==> src/rtl/adc_pkt_pkg.sv <==
// Shared definitions for the ADC sample packetizer.
//
// Provides the data/counter widths, the header tag and the packetizer
// FSM state type, plus a helper that builds a frame header word.
// Consumers: adc_sample_packetizer_if, adc_pkt_fifo, adc_sample_packetizer.
// The header feature itself is enabled by the ADC_PKT_HEADER_EN macro
// in the top module; this package is the same in both builds.
package adc_pkt_pkg;

   localparam int SAMPLE_W = 16;
   localparam int CNT_W    = 16;

   // Upper nibble of every frame header word.
   localparam logic [3:0] HDR_TAG = 4'hA;

   typedef enum logic {
      HDR  = 1'b0,
      DATA = 1'b1
   } pkt_state_e;

   // Header word: tag in the top nibble, low 12 bits of the frame number.
   function automatic logic [SAMPLE_W-1:0] make_header(input logic [11:0] frame_seq);
      return {HDR_TAG, frame_seq};
   endfunction

endpackage

==> src/rtl/adc_sample_packetizer_if.sv <==
// AXI-Stream style output bundle of the ADC sample packetizer.
//
// Signals:
//   o_Axis_Data  - stream data word
//   o_Axis_Valid - stream valid
//   o_Axis_Last  - last word of a frame
//   i_Axis_Ready - downstream ready
// Modports: master (packetizer side), slave (DMA / consumer side).
interface adc_sample_packetizer_if;
   import adc_pkt_pkg::*;

   logic [SAMPLE_W-1:0] o_Axis_Data;
   logic                o_Axis_Valid;
   logic                o_Axis_Last;
   logic                i_Axis_Ready;

   modport master (
      output o_Axis_Data,
      output o_Axis_Valid,
      output o_Axis_Last,
      input  i_Axis_Ready
   );

   modport slave (
      input  o_Axis_Data,
      input  o_Axis_Valid,
      input  o_Axis_Last,
      output i_Axis_Ready
   );

endinterface

==> src/rtl/adc_pkt_fifo.sv <==
// Synchronous first-word-fall-through sample FIFO.
//
// Ports:
//   clk, rst_n      - clock, asynchronous active-low reset
//   wr_en, wr_data  - push request and data (ignored while full)
//   rd_en           - pop request (ignored while empty)
//   rd_data         - word at the head, valid whenever empty is low
//   full, empty     - flags decoded from the registered occupancy
// The caller owns any drop policy; writes into a full FIFO never land.
module adc_pkt_fifo #(
   parameter int DEPTH = 16,
   parameter int WIDTH = 16
) (
   input  logic             clk,
   input  logic             rst_n,
   input  logic             wr_en,
   input  logic [WIDTH-1:0] wr_data,
   input  logic             rd_en,
   output logic [WIDTH-1:0] rd_data,
   output logic             full,
   output logic             empty
);

   localparam int AW = $clog2(DEPTH);
   localparam logic [AW:0] DEPTH_CNT = (AW+1)'(DEPTH);

   logic [WIDTH-1:0] mem_q [DEPTH];
   logic [AW-1:0]    wr_ptr_q, wr_ptr_d;
   logic [AW-1:0]    rd_ptr_q, rd_ptr_d;
   logic [AW:0]      count_q, count_d;
   logic             wr_fire;
   logic             rd_fire;

   assign full    = (count_q == DEPTH_CNT);
   assign empty   = (count_q == '0);
   assign wr_fire = wr_en && !full;
   assign rd_fire = rd_en && !empty;
   assign rd_data = mem_q[rd_ptr_q];

   // Pointers wrap naturally because the depth is a power of two.
   always_comb begin
      wr_ptr_d = wr_ptr_q;
      rd_ptr_d = rd_ptr_q;
      count_d  = count_q;
      if (wr_fire) begin
         wr_ptr_d = wr_ptr_q + AW'(1);
      end
      if (rd_fire) begin
         rd_ptr_d = rd_ptr_q + AW'(1);
      end
      case ({wr_fire, rd_fire})
         2'b10:   count_d = count_q + (AW+1)'(1);
         2'b01:   count_d = count_q - (AW+1)'(1);
         default: count_d = count_q;
      endcase
   end

   always_ff @(posedge clk or negedge rst_n) begin
      if (!rst_n) begin
         wr_ptr_q <= '0;
         rd_ptr_q <= '0;
         count_q  <= '0;
      end else begin
         wr_ptr_q <= wr_ptr_d;
         rd_ptr_q <= rd_ptr_d;
         count_q  <= count_d;
      end
   end

   // Storage needs no reset; occupancy alone decides what is valid.
   always_ff @(posedge clk) begin
      if (wr_fire) begin
         mem_q[wr_ptr_q] <= wr_data;
      end
   end

endmodule

==> src/rtl/adc_sample_packetizer.sv <==
// ADC sample packetizer: buffers the free-running sample stream in a small
// FIFO and re-emits it as a back-pressurable stream framed every FRAME_LEN
// samples. Samples arriving while the FIFO is full are dropped and counted.
//
// Ports:
//   i_Clk, i_Rst_L   - clock, asynchronous active-low reset
//   i_Sample_Data    - 16-bit zero-padded ADC sample
//   i_Sample_Valid   - one-cycle strobe per sample
//   o_Sample_Ready   - FIFO not full (informational)
//   axis             - stream output bundle (master modport)
//   i_Clear_Status   - clears o_Overflow and o_Drop_Count
//   o_Overflow       - sticky drop flag
//   o_Drop_Count     - saturating dropped-sample count
//   o_Frame_Count    - completed frames, wrapping
// Build option: ADC_PKT_HEADER_EN prefixes each frame with a header word
// {HDR_TAG, frame_count[11:0]}; without it frames carry data only.
module adc_sample_packetizer
   import adc_pkt_pkg::*;
#(
   parameter int FIFO_DEPTH = 16,
   parameter int FRAME_LEN  = 256
) (
   input  logic                    i_Clk,
   input  logic                    i_Rst_L,
   input  logic [SAMPLE_W-1:0]     i_Sample_Data,
   input  logic                    i_Sample_Valid,
   output logic                    o_Sample_Ready,
   adc_sample_packetizer_if.master axis,
   input  logic                    i_Clear_Status,
   output logic                    o_Overflow,
   output logic [CNT_W-1:0]        o_Drop_Count,
   output logic [CNT_W-1:0]        o_Frame_Count
);

   localparam logic [CNT_W-1:0] IDX_LAST = CNT_W'(FRAME_LEN - 1);

   logic                fifo_wr_en;
   logic                fifo_rd_en;
   logic [SAMPLE_W-1:0] fifo_rd_data;
   logic                fifo_full;
   logic                fifo_empty;

   logic [SAMPLE_W-1:0] out_data_q, out_data_d;
   logic                out_valid_q, out_valid_d;
   logic                out_last_q, out_last_d;
   logic [CNT_W-1:0]    idx_q, idx_d;
   logic [CNT_W-1:0]    frame_count_q, frame_count_d;
   logic [CNT_W-1:0]    drop_count_q, drop_count_d;
   logic                overflow_q, overflow_d;

   logic                handshake;
   logic                load;
   logic                at_last;
   logic                load_hdr;
   logic                drop;

   // Full comes from the registered occupancy, so a pop in the same cycle
   // cannot make room for an incoming sample.
   assign drop       = i_Sample_Valid && fifo_full;
   assign fifo_wr_en = i_Sample_Valid && !fifo_full;

   // The output register refills whenever it is empty or being drained,
   // which sustains one word per cycle.
   assign handshake = out_valid_q && axis.i_Axis_Ready;
   assign load      = !out_valid_q || handshake;

   // idx_q is the frame position of the next data word to be loaded.
   assign at_last = (idx_q == IDX_LAST);

   adc_pkt_fifo #(
      .DEPTH (FIFO_DEPTH),
      .WIDTH (SAMPLE_W)
   ) u_fifo (
      .clk     (i_Clk),
      .rst_n   (i_Rst_L),
      .wr_en   (fifo_wr_en),
      .wr_data (i_Sample_Data),
      .rd_en   (fifo_rd_en),
      .rd_data (fifo_rd_data),
      .full    (fifo_full),
      .empty   (fifo_empty)
   );

`ifdef ADC_PKT_HEADER_EN
   pkt_state_e state_q, state_d;

   // Frame state register; the state names what the output register
   // loads next (a header or data words of the current frame).
   always_ff @(posedge i_Clk or negedge i_Rst_L) begin
      if (!i_Rst_L) begin
         state_q <= HDR;
      end else begin
         state_q <= state_d;
      end
   end

   // A header is only presented once a sample is waiting, and the FSM
   // returns to HDR when the frame's last data word is taken.
   always_comb begin
      state_d = state_q;
      case (state_q)
         HDR: begin
            if (load && !fifo_empty) begin
               state_d = DATA;
            end
         end
         DATA: begin
            if (load && !fifo_empty && at_last) begin
               state_d = HDR;
            end
         end
         default: state_d = HDR;
      endcase
   end

   assign load_hdr = (state_q == HDR);
`else
   assign load_hdr = 1'b0;
`endif

   // Output register, frame index and status counters. The frame count is
   // updated before the header is built so that a header loaded on the
   // same edge as the previous frame's last handshake carries the new value.
   always_comb begin
      out_data_d    = out_data_q;
      out_valid_d   = out_valid_q;
      out_last_d    = out_last_q;
      idx_d         = idx_q;
      frame_count_d = frame_count_q;
      drop_count_d  = drop_count_q;
      overflow_d    = overflow_q;
      fifo_rd_en    = 1'b0;

      if (handshake) begin
         out_valid_d = 1'b0;
         if (out_last_q) begin
            frame_count_d = frame_count_q + CNT_W'(1);
         end
      end

      if (load && !fifo_empty) begin
         out_valid_d = 1'b1;
         if (load_hdr) begin
            out_data_d = make_header(frame_count_d[11:0]);
            out_last_d = 1'b0;
         end else begin
            fifo_rd_en = 1'b1;
            out_data_d = fifo_rd_data;
            out_last_d = at_last;
            idx_d      = at_last ? '0 : idx_q + CNT_W'(1);
         end
      end

      if (i_Clear_Status) begin
         overflow_d   = 1'b0;
         drop_count_d = '0;
      end else if (drop) begin
         overflow_d = 1'b1;
         if (drop_count_q != '1) begin
            drop_count_d = drop_count_q + CNT_W'(1);
         end
      end
   end

   always_ff @(posedge i_Clk or negedge i_Rst_L) begin
      if (!i_Rst_L) begin
         out_data_q    <= '0;
         out_valid_q   <= 1'b0;
         out_last_q    <= 1'b0;
         idx_q         <= '0;
         frame_count_q <= '0;
         drop_count_q  <= '0;
         overflow_q    <= 1'b0;
      end else begin
         out_data_q    <= out_data_d;
         out_valid_q   <= out_valid_d;
         out_last_q    <= out_last_d;
         idx_q         <= idx_d;
         frame_count_q <= frame_count_d;
         drop_count_q  <= drop_count_d;
         overflow_q    <= overflow_d;
      end
   end

   assign axis.o_Axis_Data  = out_data_q;
   assign axis.o_Axis_Valid = out_valid_q;
   assign axis.o_Axis_Last  = out_last_q;
   assign o_Sample_Ready    = !fifo_full;
   assign o_Overflow        = overflow_q;
   assign o_Drop_Count      = drop_count_q;
   assign o_Frame_Count     = frame_count_q;

endmodule
==> src/flat_wrapper.sv <==
// flat-port wrapper written by rule: the top's interface ports become plain ports
module adc_sample_packetizer_flat import adc_pkt_pkg::*;
#(
   parameter int FIFO_DEPTH = 16,
   parameter int FRAME_LEN  = 256
)
  (i_Clk, i_Rst_L, i_Sample_Data, i_Sample_Valid, o_Sample_Ready, i_Clear_Status, o_Overflow, o_Drop_Count, o_Frame_Count, axis_o_Axis_Data, axis_o_Axis_Valid, axis_o_Axis_Last, axis_i_Axis_Ready);
  adc_sample_packetizer_if axis_i ();
  input  logic i_Clk;
  input  logic i_Rst_L;
  input  logic [SAMPLE_W-1:0] i_Sample_Data;
  input  logic i_Sample_Valid;
  output logic o_Sample_Ready;
  input  logic i_Clear_Status;
  output logic o_Overflow;
  output logic [CNT_W-1:0] o_Drop_Count;
  output logic [CNT_W-1:0] o_Frame_Count;
  output wire logic [$bits(axis_i.o_Axis_Data)-1:0] axis_o_Axis_Data;
  output wire logic [$bits(axis_i.o_Axis_Valid)-1:0] axis_o_Axis_Valid;
  output wire logic [$bits(axis_i.o_Axis_Last)-1:0] axis_o_Axis_Last;
  input wire logic [$bits(axis_i.i_Axis_Ready)-1:0] axis_i_Axis_Ready;
  assign axis_o_Axis_Data = axis_i.o_Axis_Data;
  assign axis_o_Axis_Valid = axis_i.o_Axis_Valid;
  assign axis_o_Axis_Last = axis_i.o_Axis_Last;
  assign axis_i.i_Axis_Ready = axis_i_Axis_Ready;
  adc_sample_packetizer #(.FIFO_DEPTH(FIFO_DEPTH), .FRAME_LEN(FRAME_LEN)) u_core (.i_Clk(i_Clk), .i_Rst_L(i_Rst_L), .i_Sample_Data(i_Sample_Data), .i_Sample_Valid(i_Sample_Valid), .o_Sample_Ready(o_Sample_Ready), .axis(axis_i), .i_Clear_Status(i_Clear_Status), .o_Overflow(o_Overflow), .o_Drop_Count(o_Drop_Count), .o_Frame_Count(o_Frame_Count));
endmodule
==> config.mk <==
export PLATFORM = asap7
export DESIGN_NAME = adc_sample_packetizer_flat
export DESIGN_NICKNAME = d
export VERILOG_FILES = /design/src/rtl/adc_pkt_pkg.sv /design/src/rtl/adc_sample_packetizer_if.sv /design/src/rtl/adc_pkt_fifo.sv /design/src/rtl/adc_sample_packetizer.sv /design/src/flat_wrapper.sv
export SDC_FILE = /design/constraint.sdc
export NUM_CORES = 1
export LEC_CHECK = 0
export BUFFER_PORTS_ARGS = -buffer_cell BUFx2_ASAP7_75t_R
export CAP_MARGIN = 15
export CORE_AREA = 1 1 23.5 23.7
export CORNER = TC
export DETAILED_ROUTE_END_ITERATION = 8
export DIE_AREA = 0 0 24.5 24.7
export SLEW_MARGIN = 20
export SYNTH_ARGS = -nofsm -noshare
export SYNTH_HDL_FRONTEND = slang
export SYNTH_SLANG_ARGS = --single-unit
export TNS_END_PERCENT = 5
==> constraint.sdc <==
# times in ps, capacitances in fF
create_clock -name i_Clk -period 483 [get_ports i_Clk]
set_input_delay 96.6 -clock i_Clk [delete_from_list [all_inputs] [get_ports i_Clk]]
set_output_delay 96.6 -clock i_Clk [all_outputs]
set_load 2 [all_outputs]
* Yosys cells after proc, flatten, opt, wreduce, memory -nomap -nowiden
Memories as Yosys holds them, arrays and structs flattened. A register that Yosys moved wholly into a read port is not among the register bits.
Index checks and enable logic that the tools add are counted.
** Storage, ports and cells
- Register bits after elaboration :: 64
- Output and inout port bits :: 52
- Input port bits :: 21
- Logic and storage cells :: 52
- Memories kept :: 1
- Memory bits (writable) :: 256
** Cells by class
- Equality and inequality tests :: 5
- Multiplexer cells :: 12
- Reduce and logical (&&, ||, !) cells :: 18
- Add/subtract/negate cells :: 7
** Memory list
- u_core.u_fifo.mem_q :: depth 16, width 16, read ports 1, clocked after memory_dff 1, write ports 1, RTL line adc_pkt_fifo.sv:27 : logic [WIDTH-1:0] mem_q [DEPTH];
** Operators by type and width (number)
- 2-to-1 mux 16 bit :: 4
- adder 16 x 1 -> 16 bit (second input constant) :: 3
- equality test 16 x 8 -> 1 bit (second input constant) :: 1
- inequality test 16 bit (second input constant) :: 1
- case mux 5 bit (2 select lines) :: 1
- adder 4 x 1 -> 4 bit (second input constant) :: 2
- nonzero test 2 bit :: 4
- 2-to-1 mux 1 bit :: 7
- logical AND 1 bit :: 6
- adder 5 x 1 -> 5 bit (second input constant) :: 1
- equality test 5 bit (second input constant) :: 1
- zero test 5 bit :: 1
- subtractor 5 x 1 -> 5 bit (second input constant) :: 1
- zero test 1 bit :: 4
- AND reduction 2 bit :: 2
- equality test 2 x 1 -> 1 bit (second input constant) :: 1
- equality test 2 bit (second input constant) :: 1
- logical OR 1 bit :: 1

* Logic depth before layout (Yosys ltp)
Gate-level depths: netlist (run 1).
- Word-level depth :: 7
- Gate-level depth with buffers :: 11
- Mapped depth without buffers :: 11

* Cells and area by module
From an unflattened synthesis (run 1), not the netlist that was laid out.
** Unflattened totals
- Cells, all modules :: 1732
- Area, all modules :: 232.843 um2
** By module, submodules not included
- adc_pkt_fifo :: sequential area each 79.578 um2, times used 1, area each 182.658 um2, cells an instance 1402
- adc_sample_packetizer :: sequential area each 25.398 um2, times used 1, area each 50.184 um2, cells an instance 330

* Least setup slack after synthesis (run 1)
Ideal clock, no wire load.
- Path kind :: in2reg
- Start :: in axis_i_Axis_Ready
- End :: reg u_core.u_fifo.count_q[3]
- Setup time :: 8.6 ps
- Cell stages on the path :: 11
- Data required time :: 474.4 ps
- Buffers on the path :: 0
- Setup slack :: 121.1 ps
- Arrival :: 353.3 ps
- Path through :: NOR2x1 > OR2x2 > AO21x1 > INVx1 > FAx1 > INVx1 > FAx1 > INVx1 > AND3x1 > AO21x1 > XNOR2x2
** On the way
- Cells in the longest elaborated chain, start to end :: 7
- Elaborated cells between the ends (all ways) :: 9
- Classes of those cells :: 2 x eq/ne; 2 x mux; 5 x reduce/logical
** Ends and longest elaborated chain
- start: declaration :: RTL line flat_wrapper.sv:21 : input wire logic [$bits(axis_i.i_Axis_Ready)-1:0] axis_i_Axis_Ready;
- logical AND 1 bit (*) :: RTL line adc_sample_packetizer.sv:64 : assign handshake = out_valid_q && axis.i_Axis_Ready;
- logical OR 1 bit (*) :: RTL line adc_sample_packetizer.sv:65 : assign load = !out_valid_q || handshake;
- logical AND 1 bit (*) :: RTL line adc_sample_packetizer.sv:141 : if (load && !fifo_empty) begin
- 2-to-1 mux 1 bit (*) :: RTL line adc_sample_packetizer.sv:141
- logical AND 1 bit (*) :: RTL line adc_pkt_fifo.sv:37 : assign rd_fire = rd_en && !empty;
- equality test 2 x 1 -> 1 bit / equality test 2 bit (equally long branches) :: RTL line adc_pkt_fifo.sv:51 : case ({wr_fire, rd_fire})
- case mux 5 bit (2 select lines) / nonzero test 2 bit (equally long branches)
- end signal: assignment :: RTL line adc_pkt_fifo.sv:66 : count_q <= count_d;
- end: declaration :: RTL line adc_pkt_fifo.sv:30 : logic [AW:0] count_q, count_d;
Mark *: on every way between the ends. The rest lies on a longest branch, timed or not.
A chain may end at the register's enable or synchronous reset.

* Final worst setup path (run 1)
- Start :: reg u_core.u_fifo.count_q[3]
- End :: mem u_core.u_fifo.mem_q[10][2]
** On the way
- Cells in the longest elaborated chain, start to end :: 6
** Ends and longest elaborated chain
- equality test 5 bit (*) :: RTL line adc_pkt_fifo.sv:34 : assign full = (count_q == DEPTH_CNT);
- zero test 1 bit (*) :: RTL line adc_pkt_fifo.sv:36, adc_sample_packetizer.sv:60
- logical AND 1 bit :: RTL line adc_sample_packetizer.sv:60 : assign fifo_wr_en = i_Sample_Valid && !fifo_full;
- logical AND 1 bit (*) :: RTL line adc_pkt_fifo.sv:36 : assign wr_fire = wr_en && !full;
- 2-to-1 mux 1 bit (*) :: RTL line adc_pkt_fifo.sv:72 : if (wr_fire) begin
- 2-to-1 mux 1 bit (implied by the code) (*) :: RTL line adc_pkt_fifo.sv:73 : mem_q[wr_ptr_q] <= wr_data;
- end: declaration :: RTL line adc_pkt_fifo.sv:27
Marks and branches as above.

==> results.txt, run 1 <==
----------------------------------------------------
[Floorplan]
  Floorplan die area ... roughly 610 um2
  Chip Height ... approximately 25 um
  Number of top-level design ports ... 73
  Die width ... approximately 25 um
  Std-Cell Rows ... 83
  Starting Density ... 0.447
  Placeable core region ... 503 um2

[Clock tree]
  Clock latency reported for the late side of the worst-skew pair ... roughly 94 ps
  Post_cts resized ... 0
  Setup bufs post-CTS ... 0
  Cell at the root of the clock tree ... BUFx8_ASAP7_75t_R
  Total clock sinks ... ~340
  CTS Buffer Depth ... 3
  H-tree lvl count ... 1
  Clock edge transition at the registers on the reported setup and hold paths ... approximately 16 ps
  TritonCTS clock tree ... built
  # hold bufs at CTS ... 0
  Number of clock buffers inserted by TritonCTS ... 20

[STA]
  Number of pins exceeding their max-slew limit in the final report ... 0
  Peak Freq ... about 2600 MHz
  Hold_ws ... approximately 18 ps
  Final period utilization ... 0.808
  Sum of negative setup slack ... 0 ps
  Minimum clock period after layout ... 390 ps
  Final setup fails ... 0
  Total count of hold-check failures in the final report ... 0
  Post-route worst setup slack ... 92.7 ps
  Unrepaired setup endpoints after global routing ... no
  Worst Max-Slew Pin Slew ... approximately 250 ps
  Headroom to the max-slew limit ... 0.226
  Worst clock skew on the final layout ... approximately 8.9 ps

[Synth]
  Seq/Total Area, Yosys ... 0.466
  Yosys warning count ... 1
  Most area-hungry cell type in the Yosys netlist ... DFFHQNx1_ASAP7_75t_R
  Leading cell types by total area after synthesis ... DFFHQNx1_ASAP7_75t_R (33%), AO21x1_ASAP7_75t_R (14%), DFFASRHQNx1_ASAP7_75t_R (13%)
  Post-Synthesis Mean Instance Area ... approximately 0.14 um2
  Share of the synthesized area in the top cell type ... 0.331
  Most frequent cells after synthesis ... AO21x1_ASAP7_75t_R (363), NOR2x1_ASAP7_75t_R (273), DFFHQNx1_ASAP7_75t_R (256)
  Synth Register Bits ... ~340
  Primary FF master, synth ... DFFHQNx1_ASAP7_75t_R
  Synthesized area ... about 230 um2
  Synthesized instance count ... between 1,500 and 2,000
  Synth async-reset ratio ... 0.238
  Number of distinct library cell variants in the gate-level netlist after synthesis ... 36
  Most numerous cell in the Yosys netlist ... AO21x1_ASAP7_75t_R

[Global routing]
  Wire length of the first global-routing pass ... between 7 and 8 mm
  Pin count of the biggest net entering global routing ... 81
  Global Route Usage Sum ... 0.0921
  Vias in the first global route ... around 13,000
  Overflow left after global routing ... 0

[Worst setup path]
  Critical path start-end classification ... reg2reg
  Source of the worst register-to-register timing path ... u_core.u_fifo.count_q[3]
  CP Data Required Time ... approximately 570 ps
  Path depth of the worst reg2reg path ... 6
  Critical Path Source Type ... flop
  Crit path arrival time ... roughly 470 ps
  Slack of the worst reg-to-reg path ... just over 90 ps
  Critical Path Sink Type ... flop
  Endpoint of the lowest-slack register-to-register path ... u_core.u_fifo.mem_q[10][2]
  Maximum fanout count along the critical path ... 32

[Drt]
  Drt drc ... 0
  Iteration-0 DRC Markers ... 358
  Vias ... ~15,000
  Routed wire length ... ~4.7 mm
  Antenna-violating nets left ... 0
  Average routed wire per standard cell ... between 2 and 2.5 um
  Average vias per placed instance ... 7.69
  First-pass detailed-route iteration total ... 4

[Final layout]
  Final std cells w/o fill ... about 1,900
  Final antenna diode count ... 0
  NumNets Final ... approximately 1,800
  Layout overhead on the synthesized area ... 6.99%
  Area of the multi-input gates ... 106 um2
  Proportion of layout cells with a drive suffix above 1 ... 0.201
  Fillers ... ~2,500
  Footprint of the flip-flops and latches ... between 100 and 150 um2

[Power and ir drop]
  Fraction of power spent switching nets ... 0.330
  LEAKAGE ... roughly 180 nW
  Combinational Power Share ... 0.408
  Power density cells ... ~17,000 mW/mm2
  Clk pwr share ... 0.155
  Cell Int Power ... between 2 and 3 mW
  Worst ir drop on vdd ... about 4500 uV
  Switch Pwr ... about 1.4 mW
  Seq pwr share ... 0.437

[Flow run]
  # Max-Cap Violations ... 0

[Hold path]
  Hold/Removal Path Class ... in2async

[Place]
  IO buf count ... 72
  Worst setup timing slack at the placement stage ... 80.4 ps
  Placer Congestion ... around 0.54
  Total half-perimeter wirelength after legalization and detailed placement ... 2.90 mm
  Number of instances in the placed design ... roughly 1,900

[Run status]
  Result of the run ... completed

----------------------------------------------------
[metrics by stage]
step | power, mW | cell area [um2] | util
detailed placement | 3.54 | 232 | 0.461
global route | 4.31 | 241 | 0.479
finish | 4.17 | 241 | 0.479
global placement | 3.53 | 232 | 0.461
CTS | 4.18 | 241 | 0.479
floorplan | 3.35 | 229 | -
[placed cells by master, fill, tap and decap left out, drive strengths merged, types with 16 or more instances in the layout]
master       n
AND2       108
AND3        18
AND4        30
AO21       363
AO221       32
AOI22       16
BUF        134
DFFASRHQN   80
DFFHQN     256
INV        110
NAND2       44
NOR2       273
OA211       35
OAI22       16
OR2         22
OR3         31
TIEHI       80
XNOR2       21
[flip-flops by register name (all words and copies together) (netlist names)]
signal / count
u_core.axis.o_Axis_Data: 16
u_core.axis.o_Axis_Last: 1
u_core.axis.o_Axis_Valid: 1
u_core.idx_q: 16
u_core.o_Drop_Count: 16
u_core.o_Frame_Count: 16
u_core.o_Overflow: 1
u_core.u_fifo.count_q: 5
u_core.u_fifo.mem_q: 256
u_core.u_fifo.rd_ptr_q: 4
u_core.u_fifo.wr_ptr_q: 4
[critical path: stages (launching register included)]
cell,delay (ps)
DFFASRHQNx1_ASAP7_75t_R,74
AND4x1_ASAP7_75t_R,40
AOI21x1_ASAP7_75t_R,40
BUFx3_ASAP7_75t_R,45
AND5x2_ASAP7_75t_R,111
NOR2x1_ASAP7_75t_R,28
AO21x1_ASAP7_75t_R,27
[worst max-delay path by stage]
stage	start	slack, ps	cells past startpoint	end
global placement	axis_i_Axis_Ready	82	12	u_core.u_fifo.count_q[3]
detailed placement	axis_i_Axis_Ready	80	12	u_core.u_fifo.count_q[3]
finish	u_core.u_fifo.count_q[3]	93	6	u_core.u_fifo.mem_q[10][2]
CTS	u_core.u_fifo.count_q[3]	99	6	u_core.u_fifo.mem_q[2][3]
floorplan	axis_i_Axis_Ready	121	11	u_core.u_fifo.count_q[3]
global route	u_core.u_fifo.count_q[3]	82	6	u_core.u_fifo.mem_q[10][12]
[logic make-up after synthesis]
kind of cell | after synthesis | synth area share
AND/OR/NAND/NOR | 555 | 0.226
AO/OA/AOI/OAI | 496 | 0.219
flip-flops | 336 | 0.466
buffers and inverters | 235 | 0.0646
XOR/XNOR | 32 | 0.0229
adder cells (fa/ha/maj) | 2 | 0.00181
other | 1 | 0.000194
[final cells by class]
type / count / area share
clock inverters: 4 / 0.00351
clock buffers: 32 / 0.0333
repair buffers: 102 / 0.0347
inverters: 108 / 0.0197
well taps: 166 / 0.0201
multi-input cells: 1085 / 0.438
tie cells: 80 / 0.0145
flip-flops and latches: 336 / 0.436
[layer usage]
metal | wire length [um] | track usage | up-vias
M7 | 0 | 0 | -
M6 | 0 | 0 | 0
M5 | 99 | 0.0166 | 0
M4 | 357 | 0.0161 | 60
M3 | 2200 | 0.182 | 666
M2 | 2060 | 0.236 | 8349
M1 | - | - | 5641
[power by group through the flow]
stage          clock (mW)  combinational, mW  sequential [mW]
2_1_floorplan           0               1.57             1.78
3_3_place_gp            0               1.69             1.85
3_5_place_dp            0               1.70             1.85
4_1_cts             0.656               1.70             1.82
5_1_grt             0.679               1.79             1.85
6_report            0.649               1.70             1.82
No activity file was read; power rests on OpenSTA's default activity.
==> run 2, diff against run 1 <==
--- a/config.mk
+++ b/config.mk
@@ -11,6 +11,7 @@
 export CORNER = TC
 export DETAILED_ROUTE_END_ITERATION = 8
 export DIE_AREA = 0 0 24.5 24.7
+export PLACE_DENSITY = 0.65
 export SLEW_MARGIN = 20
 export SYNTH_ARGS = -nofsm -noshare
 export SYNTH_HDL_FRONTEND = slang
==> constraint.sdc (replaced) <==
# times in ps, capacitances in fF
create_clock -name i_Clk -period 330 [get_ports i_Clk]
set_input_delay 66 -clock i_Clk [delete_from_list [all_inputs] [get_ports i_Clk]]
set_output_delay 66 -clock i_Clk [all_outputs]
set_load 2 [all_outputs]
==> run 2 against run 1 <==
  * The flow now finishes with violations (setup timing)
  * Routed wire length grew 2.8%
  * Via count rose by 2.1%
  * Die area is the same
  * Non-clock buffer count is 55 higher
  * Sequential share of layout area is 0.88 points lower
  * Cell area increased by 2.1%
  * Flip-flop and latch count unchanged
  * Count of clock-buffer cells in the layout down 2
  * Total power is 47% higher
  * Register-to-register slack lost 100 ps
  * Critical endpoint is now u_core.u_fifo.count_q[3]
  * Largest cell class unchanged
  * Largest power group is now combinational cells
==> results.txt, run 2 (synthesis results as in run 1) <==
----------------------------------------------------
[Run status]
  Violations in the final reports ... setup timing
  Result of the run ... complete, but fails checks

[Floorplan]
  Std-Cell Rows ... 83 (unchanged)
  Placeable core region ... 503 um2 (unchanged)
  Die width ... 24.5 um (unchanged)
  Number of top-level design ports ... 73 (unchanged)
  Chip Height ... 24.7 um (unchanged)
  Starting Density ... 0.447 (unchanged)
  Floorplan die area ... 605 um2 (unchanged)

[Final layout]
  Final antenna diode count ... 0 (unchanged)
  Commonest cells after routing, fill and taps aside ... AO21x1_ASAP7_75t_R (363), NOR2x1_ASAP7_75t_R (273), DFFHQNx1_ASAP7_75t_R (256)
  Largest register FFs ... 256 (unchanged)
  Final core utilization ... 0.488 (+0.00985)
  NumNets Final ... 1,810 (+3.1%)
  Layout overhead on the synthesized area ... 9.19%
  Proportion of layout cells with a drive suffix above 1 ... 0.225 (+0.0236)
  Final standard cell area without fillers ... 246 um2 (+2.1%)
  Register with the most flip-flops ... u_core.u_fifo.mem_q
  Commonest non-fill, non-tap cell in the layout ... AO21x1_ASAP7_75t_R
  Final std cells w/o fill ... 1,965 (+2.7%)

[Worst setup path]
  Count of buffering cells on the critical path with inverters included ... 3 (+2)
  Cell at the slowest stage of the critical path ... DFFASRHQNx1_ASAP7_75t_R
  Critical Path, Cell by Cell ... AND5x1 -> OR2x2 -> AO21x1 -> INVx2 -> FAx1 -> INVx1 -> FAx1 -> INVx1 -> AND3x1 -> AO21x1 -> XNOR2x2
  Critical path start-end classification ... reg2reg
  First element of the critical path ... u_core.u_fifo.count_q[3]
  CP Data Required Time ... 403 ps (-163 ps)
  Source of the worst register-to-register timing path ... u_core.u_fifo.count_q[3]
  Maximum fanout count along the critical path ... 2 (-94%)
  Critical Path Source Type ... flop
  Crit path arrival time ... 415 ps (-58 ps)
  Critical Path Sink Type ... flop
  Largest stage delay on the critical path ... 61 ps (-50 ps)
  Path depth of the worst reg2reg path ... 11 (+5)
  Number of cells on the critical path ... 11 (+5)
  Crit path max-delay family ... simple AND/OR/NAND/NOR gates

[Place]
  Worst setup timing slack at the placement stage ... -6.52 ps (-87.0 ps)
  IO buf count ... 72 (unchanged)
  Total half-perimeter wirelength after legalization and detailed placement ... 3.14 mm (+8.1%)
  Number of instances in the placed design ... 1,927 (+2.7%)
  Placer Congestion ... 0.558 (+3.6%)
  Area after DPL ... 238 um2 (+2.6%)

[STA]
  Final setup fails ... 5 (+5)
  Headroom to the max-slew limit ... 0.568 (+0.342)
  Minimum clock period after layout ... 342 ps (-48.3 ps)
  Final period utilization ... 1.04 (+0.228)
  Sum of negative setup slack ... -20.1 ps (-20.1 ps)
  Total count of hold-check failures in the final report ... 0 (unchanged)
  Post-route worst setup slack ... -11.9 ps (-105 ps)
  Worst clock skew on the final layout ... 10.3 ps (+1.48 ps)
  Peak Freq ... 2920 MHz (+14%)
  Hold_ws ... 8.54 ps (-9.05 ps)
  Unrepaired setup endpoints after global routing ... yes
  Number of pins exceeding their max-slew limit in the final report ... 0 (unchanged)
  Worst Max-Slew Pin Slew ... 138 ps (-109 ps)

[Flow run]
  # Max-Cap Violations ... 0 (unchanged)

[Clock tree]
  TritonCTS clock tree ... built
  Clock latency reported for the late side of the worst-skew pair ... 92 ps (-2 ps)
  Cell at the root of the clock tree ... BUFx8_ASAP7_75t_R
  H-tree lvl count ... 1 (unchanged)
  Number of clock buffers inserted by TritonCTS ... 19 (-5.0%)
  CTS Buffer Depth ... 3 (unchanged)
  Total clock sinks ... 336 (unchanged)
  Clock edge transition at the registers on the reported setup and hold paths ... 19 ps (+2 ps)

[Drt]
  Antenna-violating nets left ... 0 (unchanged)
  Average vias per placed instance ... 7.64 (-0.64%)
  Vias ... 15,000 (+2.1%)
  First-pass detailed-route iteration total ... 4 (unchanged)
  Drt drc ... 0 (unchanged)
  Average routed wire per standard cell ... 2.46 um (about the same)
  Iteration-0 DRC Markers ... 384 (+7.3%)
  Routed wire length ... 4.84 mm (+2.8%)

[Global routing]
  Overflow left after global routing ... 0 (unchanged)
  Global Route Usage Sum ... 0.0950 (+0.00290)
  Pin count of the biggest net entering global routing ... 67 (-17%)
  Vias in the first global route ... 13,500 (+3.3%)
  Wire length of the first global-routing pass ... 7.37 mm (+3.0%)

[Power and ir drop]
  Power density cells ... 25,000 mW/mm2 (+44%)
  Fraction of power spent switching nets ... 0.331 (+0.00149)
  LEAKAGE ... 188 nW (+5.8%)
  Worst ir drop on vdd ... 8070 uV (+79%)
  Cell Int Power ... 4.11 mW (+47%)
  Total design power ... 6.15 mW (+47%)
  Switch Pwr ... 2.04 mW (+48%)
  Clk pwr share ... 0.138 (-0.017)
  Seq pwr share ... 0.429 (-0.008)
  Combinational Power Share ... 0.433 (+0.025)

[Hold path]
  Hold/Removal Path Class ... in2async

----------------------------------------------------
run 2: changes by cell type in the layout (fill, tap and decap cells not counted), sizes merged:
cell / before / now
BUF: 134 / 187
INV: 110 / 111
CKINVDC: 2 / 0
run 2: worst reg2reg max path: cells and delay by family, from the launching register on:
family          cells  stage delay, ps
compound gates      2              44
xor+xnor            1              29
fa+ha+maj           2              57
buf+inv             3              48
flops               1              61
simple gates        3              88
run 2: final cells by class:
type,count,area [um2]
fillers,2468,258
multi-input cells,1085,106
flip-flops and latches,336,105
repair buffers,157,14.8
clock buffers,30,6.98
well taps,166,4.84
inverters,108,4.77
tie cells,80,3.50
clock inverters,3,0.292
run 2: worst paths after layout:
path	endpoint	slack, ps
worst max-delay path	u_core.u_fifo.count_q[3]	-12
worst min-delay path	u_core.o_Drop_Count[9]	9
worst max register to register	u_core.u_fifo.count_q[3]	-12
worst min register to register	u_core.o_Frame_Count[15]	66
max in group asynchronous	u_core.o_Frame_Count[15]	223
min in group i_Clk	u_core.o_Drop_Count[6]	17
run 2: power by group through the flow:
stage,Sequential [mW],Combinational (mW),Clock (mW)
detailed placement,2.68,2.63,0
floorplan,2.61,2.30,0
global route,2.67,2.78,0.892
global placement,2.67,2.62,0
CTS,2.64,2.65,0.858
finish,2.64,2.66,0.849
run 2: what timing repair did:
action,4_1_cts,5_1_grt
hold buffers,2,0
pin swaps,1,1
hold endpoints to repair,31,0
setup buffers,0,3
resized for setup,1,5
setup endpoints to repair,2,59
gates cloned,0,0
run 2: per-layer routing:
layer  global-route usage  routed length, um
M7                      0                  0
M6                      0                  0
M5                 0.0158                113
M4                 0.0145                398
M3                  0.192               2320
M2                  0.240               2010
==> run 3, diff against run 2 <==
==> constraint.sdc (replaced) <==
# times in ps, capacitances in fF
create_clock -name i_Clk -period 330 [get_ports i_Clk]
set_input_delay 0 -clock i_Clk [delete_from_list [all_inputs] [get_ports i_Clk]]
set_output_delay 0 -clock i_Clk [all_outputs]
set_load 2 [all_outputs]
==> run 3 against run 2 <==
  * Sequential power is essentially flat
  * The flow still finishes with violations (setup timing)
  * Largest power group unchanged
  * Utilization grew 1.5 points
  * First-iteration DRC count shrank 32%
  * Critical path type unchanged
  * Final cell count grew 3.7%
  * Routed wire length grew 2.5%
  * Sequential share of layout area shrank 1.3 points
  * Flip-flop and latch count is the same
  * Critical endpoint unchanged
  * Non-clock buffer count grew 71
  * Count of clock-buffer cells in the layout shrank 1
==> results.txt, run 3 (synthesis results as in run 1) <==
----------------------------------------------------
[Final layout]
  Final std cells w/o fill ... 2,037 (+3.7%)
  Fillers ... 2,501 (+1.3%)
  Final antenna diode count ... 0 (unchanged)
  Register with the most flip-flops ... u_core.u_fifo.mem_q
  NumNets Final ... 1,881 (+3.9%)
  Proportion of layout cells with a drive suffix above 1 ... 0.257 (+0.0314)
  Final core utilization ... 0.503 (+0.0148)
  Commonest cells after routing, fill and taps aside ... AO21x1_ASAP7_75t_R (363), NOR2x1_ASAP7_75t_R (272), DFFHQNx1_ASAP7_75t_R (256)
  Layout overhead on the synthesized area ... 12.5%
  Largest register FFs ... 256 (unchanged)
  Commonest non-fill, non-tap cell in the layout ... AO21x1_ASAP7_75t_R

[Drt]
  Vias ... 15,200 (+0.95%)
  Antenna-violating nets left ... 0 (unchanged)
  Average vias per placed instance ... 7.44 (-2.6%)
  First-pass detailed-route iteration total ... 4 (unchanged)
  Iteration-0 DRC Markers ... 263 (-32%)
  Average routed wire per standard cell ... 2.44 um (-1.1%)
  Routed wire length ... 4.96 mm (+2.5%)
  Drt drc ... 0 (unchanged)

[Hold path]
  Worst hold path startpoint ... i_Sample_Data[3]
  Hold/Removal Path Class ... in2reg
  Hold worst-path end ... u_core.u_fifo.mem_q[14][3]
  Worst Hold Depth ... 5

[Global routing]
  Pin count of the biggest net entering global routing ... 96 (+43%)
  Global Route Usage Sum ... 0.0954 (+0.000443)
  Wire length of the first global-routing pass ... 7.38 mm (+0.23%)
  Vias in the first global route ... 13,600 (+0.43%)
  Overflow left after global routing ... 0 (unchanged)

[STA]
  Hold_ws ... 4.75 ps (-3.79 ps)
  Number of pins exceeding their max-slew limit in the final report ... 0 (unchanged)
  Minimum clock period after layout ... 345 ps (+2.72 ps)
  Unrepaired setup endpoints after global routing ... yes
  Final period utilization ... 1.04 (+0.00825)
  Worst clock skew on the final layout ... 10.7 ps (+0.404 ps)
  Worst Max-Slew Pin Slew ... 191 ps (+53.2 ps)
  Final setup fails ... 7 (+2)
  Total count of hold-check failures in the final report ... 0 (unchanged)
  Headroom to the max-slew limit ... 0.402 (-0.166)
  Peak Freq ... 2900 MHz (-0.79%)
  Post-route worst setup slack ... -14.7 ps (-2.72 ps)

[Power and ir drop]
  Fraction of power spent switching nets ... 0.329 (-0.00248)
  Combinational Power Share ... 0.427 (-0.006)
  Worst ir drop on vdd ... 6900 uV (-14%)
  Clk pwr share ... 0.152 (+0.014)
  Switch Pwr ... 2.06 mW (+1.4%)
  Power density cells ... 24,800 mW/mm2 (-0.87%)
  Cell Int Power ... 4.21 mW (+2.5%)
  LEAKAGE ... 198 nW (+5.2%)
  Seq pwr share ... 0.421 (-0.008)

[Worst setup path]
  Source of the worst register-to-register timing path ... u_core.u_fifo.count_q[4]
  Endpoint of the lowest-slack register-to-register path ... u_core.u_fifo.count_q[3]
  Critical Path, Cell by Cell ... AND5x1 -> OR2x2 -> AO21x1 -> INVx2 -> FAx1 -> INVx1 -> FAx1 -> INVx1 -> AND3x1 -> AO21x1 -> XNOR2x2
  Maximum fanout count along the critical path ... 3 (+1)
  Path depth of the worst reg2reg path ... 11 (unchanged)
  CP Data Required Time ... 400 ps (-2 ps)
  Largest stage delay on the critical path ... 61 ps (about the same)
  Cell at the slowest stage of the critical path ... DFFASRHQNx1_ASAP7_75t_R
  Slack of the worst reg-to-reg path ... -15 ps (-3 ps)
  Critical path start-end classification ... reg2reg
  Critical Path Sink Type ... flop
  Critical Path Source Type ... flop
  Crit path arrival time ... 415 ps (about the same)

[Clock tree]
  Cell at the root of the clock tree ... BUFx8_ASAP7_75t_R
  Number of clock buffers inserted by TritonCTS ... 19 (unchanged)
  CTS Buffer Depth ... 3 (unchanged)
  Total clock sinks ... 336 (unchanged)
  Clock latency reported for the late side of the worst-skew pair ... 92 ps (about the same)
  TritonCTS clock tree ... built
  Clock edge transition at the registers on the reported setup and hold paths ... 19 ps (about the same)
  H-tree lvl count ... 1 (unchanged)

[Run status]
  Violations in the final reports ... setup timing
  Result of the run ... complete, but fails checks

[Place]
  Placer Congestion ... 0.549 (-1.6%)
  IO buf count ... 72 (unchanged)
  Number of instances in the placed design ... 1,926 (-0.052%)
  Total half-perimeter wirelength after legalization and detailed placement ... 3.15 mm (+0.38%)

[Floorplan]
  Std-Cell Rows ... 83 (unchanged)
  Placeable core region ... 503 um2 (unchanged)
  Chip Height ... 24.7 um (unchanged)
  Die width ... 24.5 um (unchanged)
  Floorplan die area ... 605 um2 (unchanged)
  Starting Density ... 0.447 (unchanged)
  Number of top-level design ports ... 73 (unchanged)

[Flow run]
  # Max-Cap Violations ... 0 (unchanged)

----------------------------------------------------
-- run 3: cell count changes in the layout (fill, tap and decap cells not counted), sizes merged --
cell  previous run  this run
INV            111       113
BUF            187       257
-- run 3: cell type report --
cell class | instances | area, um2 | area share
well taps | 166 | 4.84 | 0.0191
tie cells | 80 | 3.50 | 0.0138
clock buffers | 29 | 8.03 | 0.0317
flip-flops and latches | 336 | 105 | 0.414
inverters | 108 | 4.77 | 0.0188
clock inverters | 5 | 0.437 | 0.00173
multi-input cells | 1085 | 106 | 0.419
repair buffers | 228 | 20.7 | 0.0818
-- run 3: worst max-delay path by stage --
stage	cells after the start	slack [ps]	end	start
after floorplan	11	-19	u_core.u_fifo.count_q[3]	u_core.u_fifo.count_q[3]
after global placement	11	-6	u_core.u_fifo.count_q[3]	u_core.u_fifo.count_q[3]
after detailed placement	11	-6	u_core.u_fifo.count_q[3]	u_core.u_fifo.count_q[3]
after CTS	11	-9	u_core.u_fifo.count_q[3]	u_core.u_fifo.count_q[4]
after global routing	11	-26	u_core.u_fifo.count_q[3]	u_core.u_fifo.count_q[4]
final	11	-15	u_core.u_fifo.count_q[3]	u_core.u_fifo.count_q[4]
-- run 3: repair_timing --
action,CTS,global route
setup endpoints to repair,35,181
pin swaps,0,4
setup buffers,0,5
hold buffers,67,2
gates cloned,0,3
endpoints found under the hold margin,338,4
-- run 3: power groups by stage --
stage | Sequential (mW) | Clock, mW | Combinational (mW)
3_3_place_gp | 2.68 | 0 | 2.60
3_5_place_dp | 2.68 | 0 | 2.62
2_1_floorplan | 2.61 | 0 | 2.30
5_1_grt | 2.68 | 0.991 | 2.80
4_1_cts | 2.65 | 0.958 | 2.64
6_report | 2.65 | 0.952 | 2.68
-- run 3: through the flow --
stage | worst slack (ps) | area, um2 | total power, mW | setup TNS, ps
2_1_floorplan | -18.7 | 229 | 4.90 | -18.7
3_3_place_gp | -5.89 | 238 | 5.28 | -5.89
3_5_place_dp | -5.57 | 238 | 5.30 | -7.08
4_1_cts | -9.13 | 251 | 6.25 | -10.1
5_1_grt | -26.2 | 253 | 6.47 | -130
6_report | -14.7 | 253 | 6.28 | -64.5
-- run 3: layer usage --
layer / up-vias / wire (um) / GRT usage / part of all wire
M7: - / 0 / 0 / 0
M4: 66 / 408 / 0.0137 / 0.082
M2: 8427 / 2020 / 0.238 / 0.41
M5: 0 / 82 / 0.0125 / 0.017
M1: 5890 / - / - / -
M3: 780 / 2460 / 0.199 / 0.50
M6: 0 / 0 / 0 / 0
-- run 3: critical path: cells and delay by family (launching register included) --
kind	cells	cell delay, ps
and+or+nand+nor	3	86
AOI/OAI and AO/OA	2	45
buffers and inverters	3	48
DFF	1	61
adders and majority gates	2	56
xor gates and xnor gates	1	29
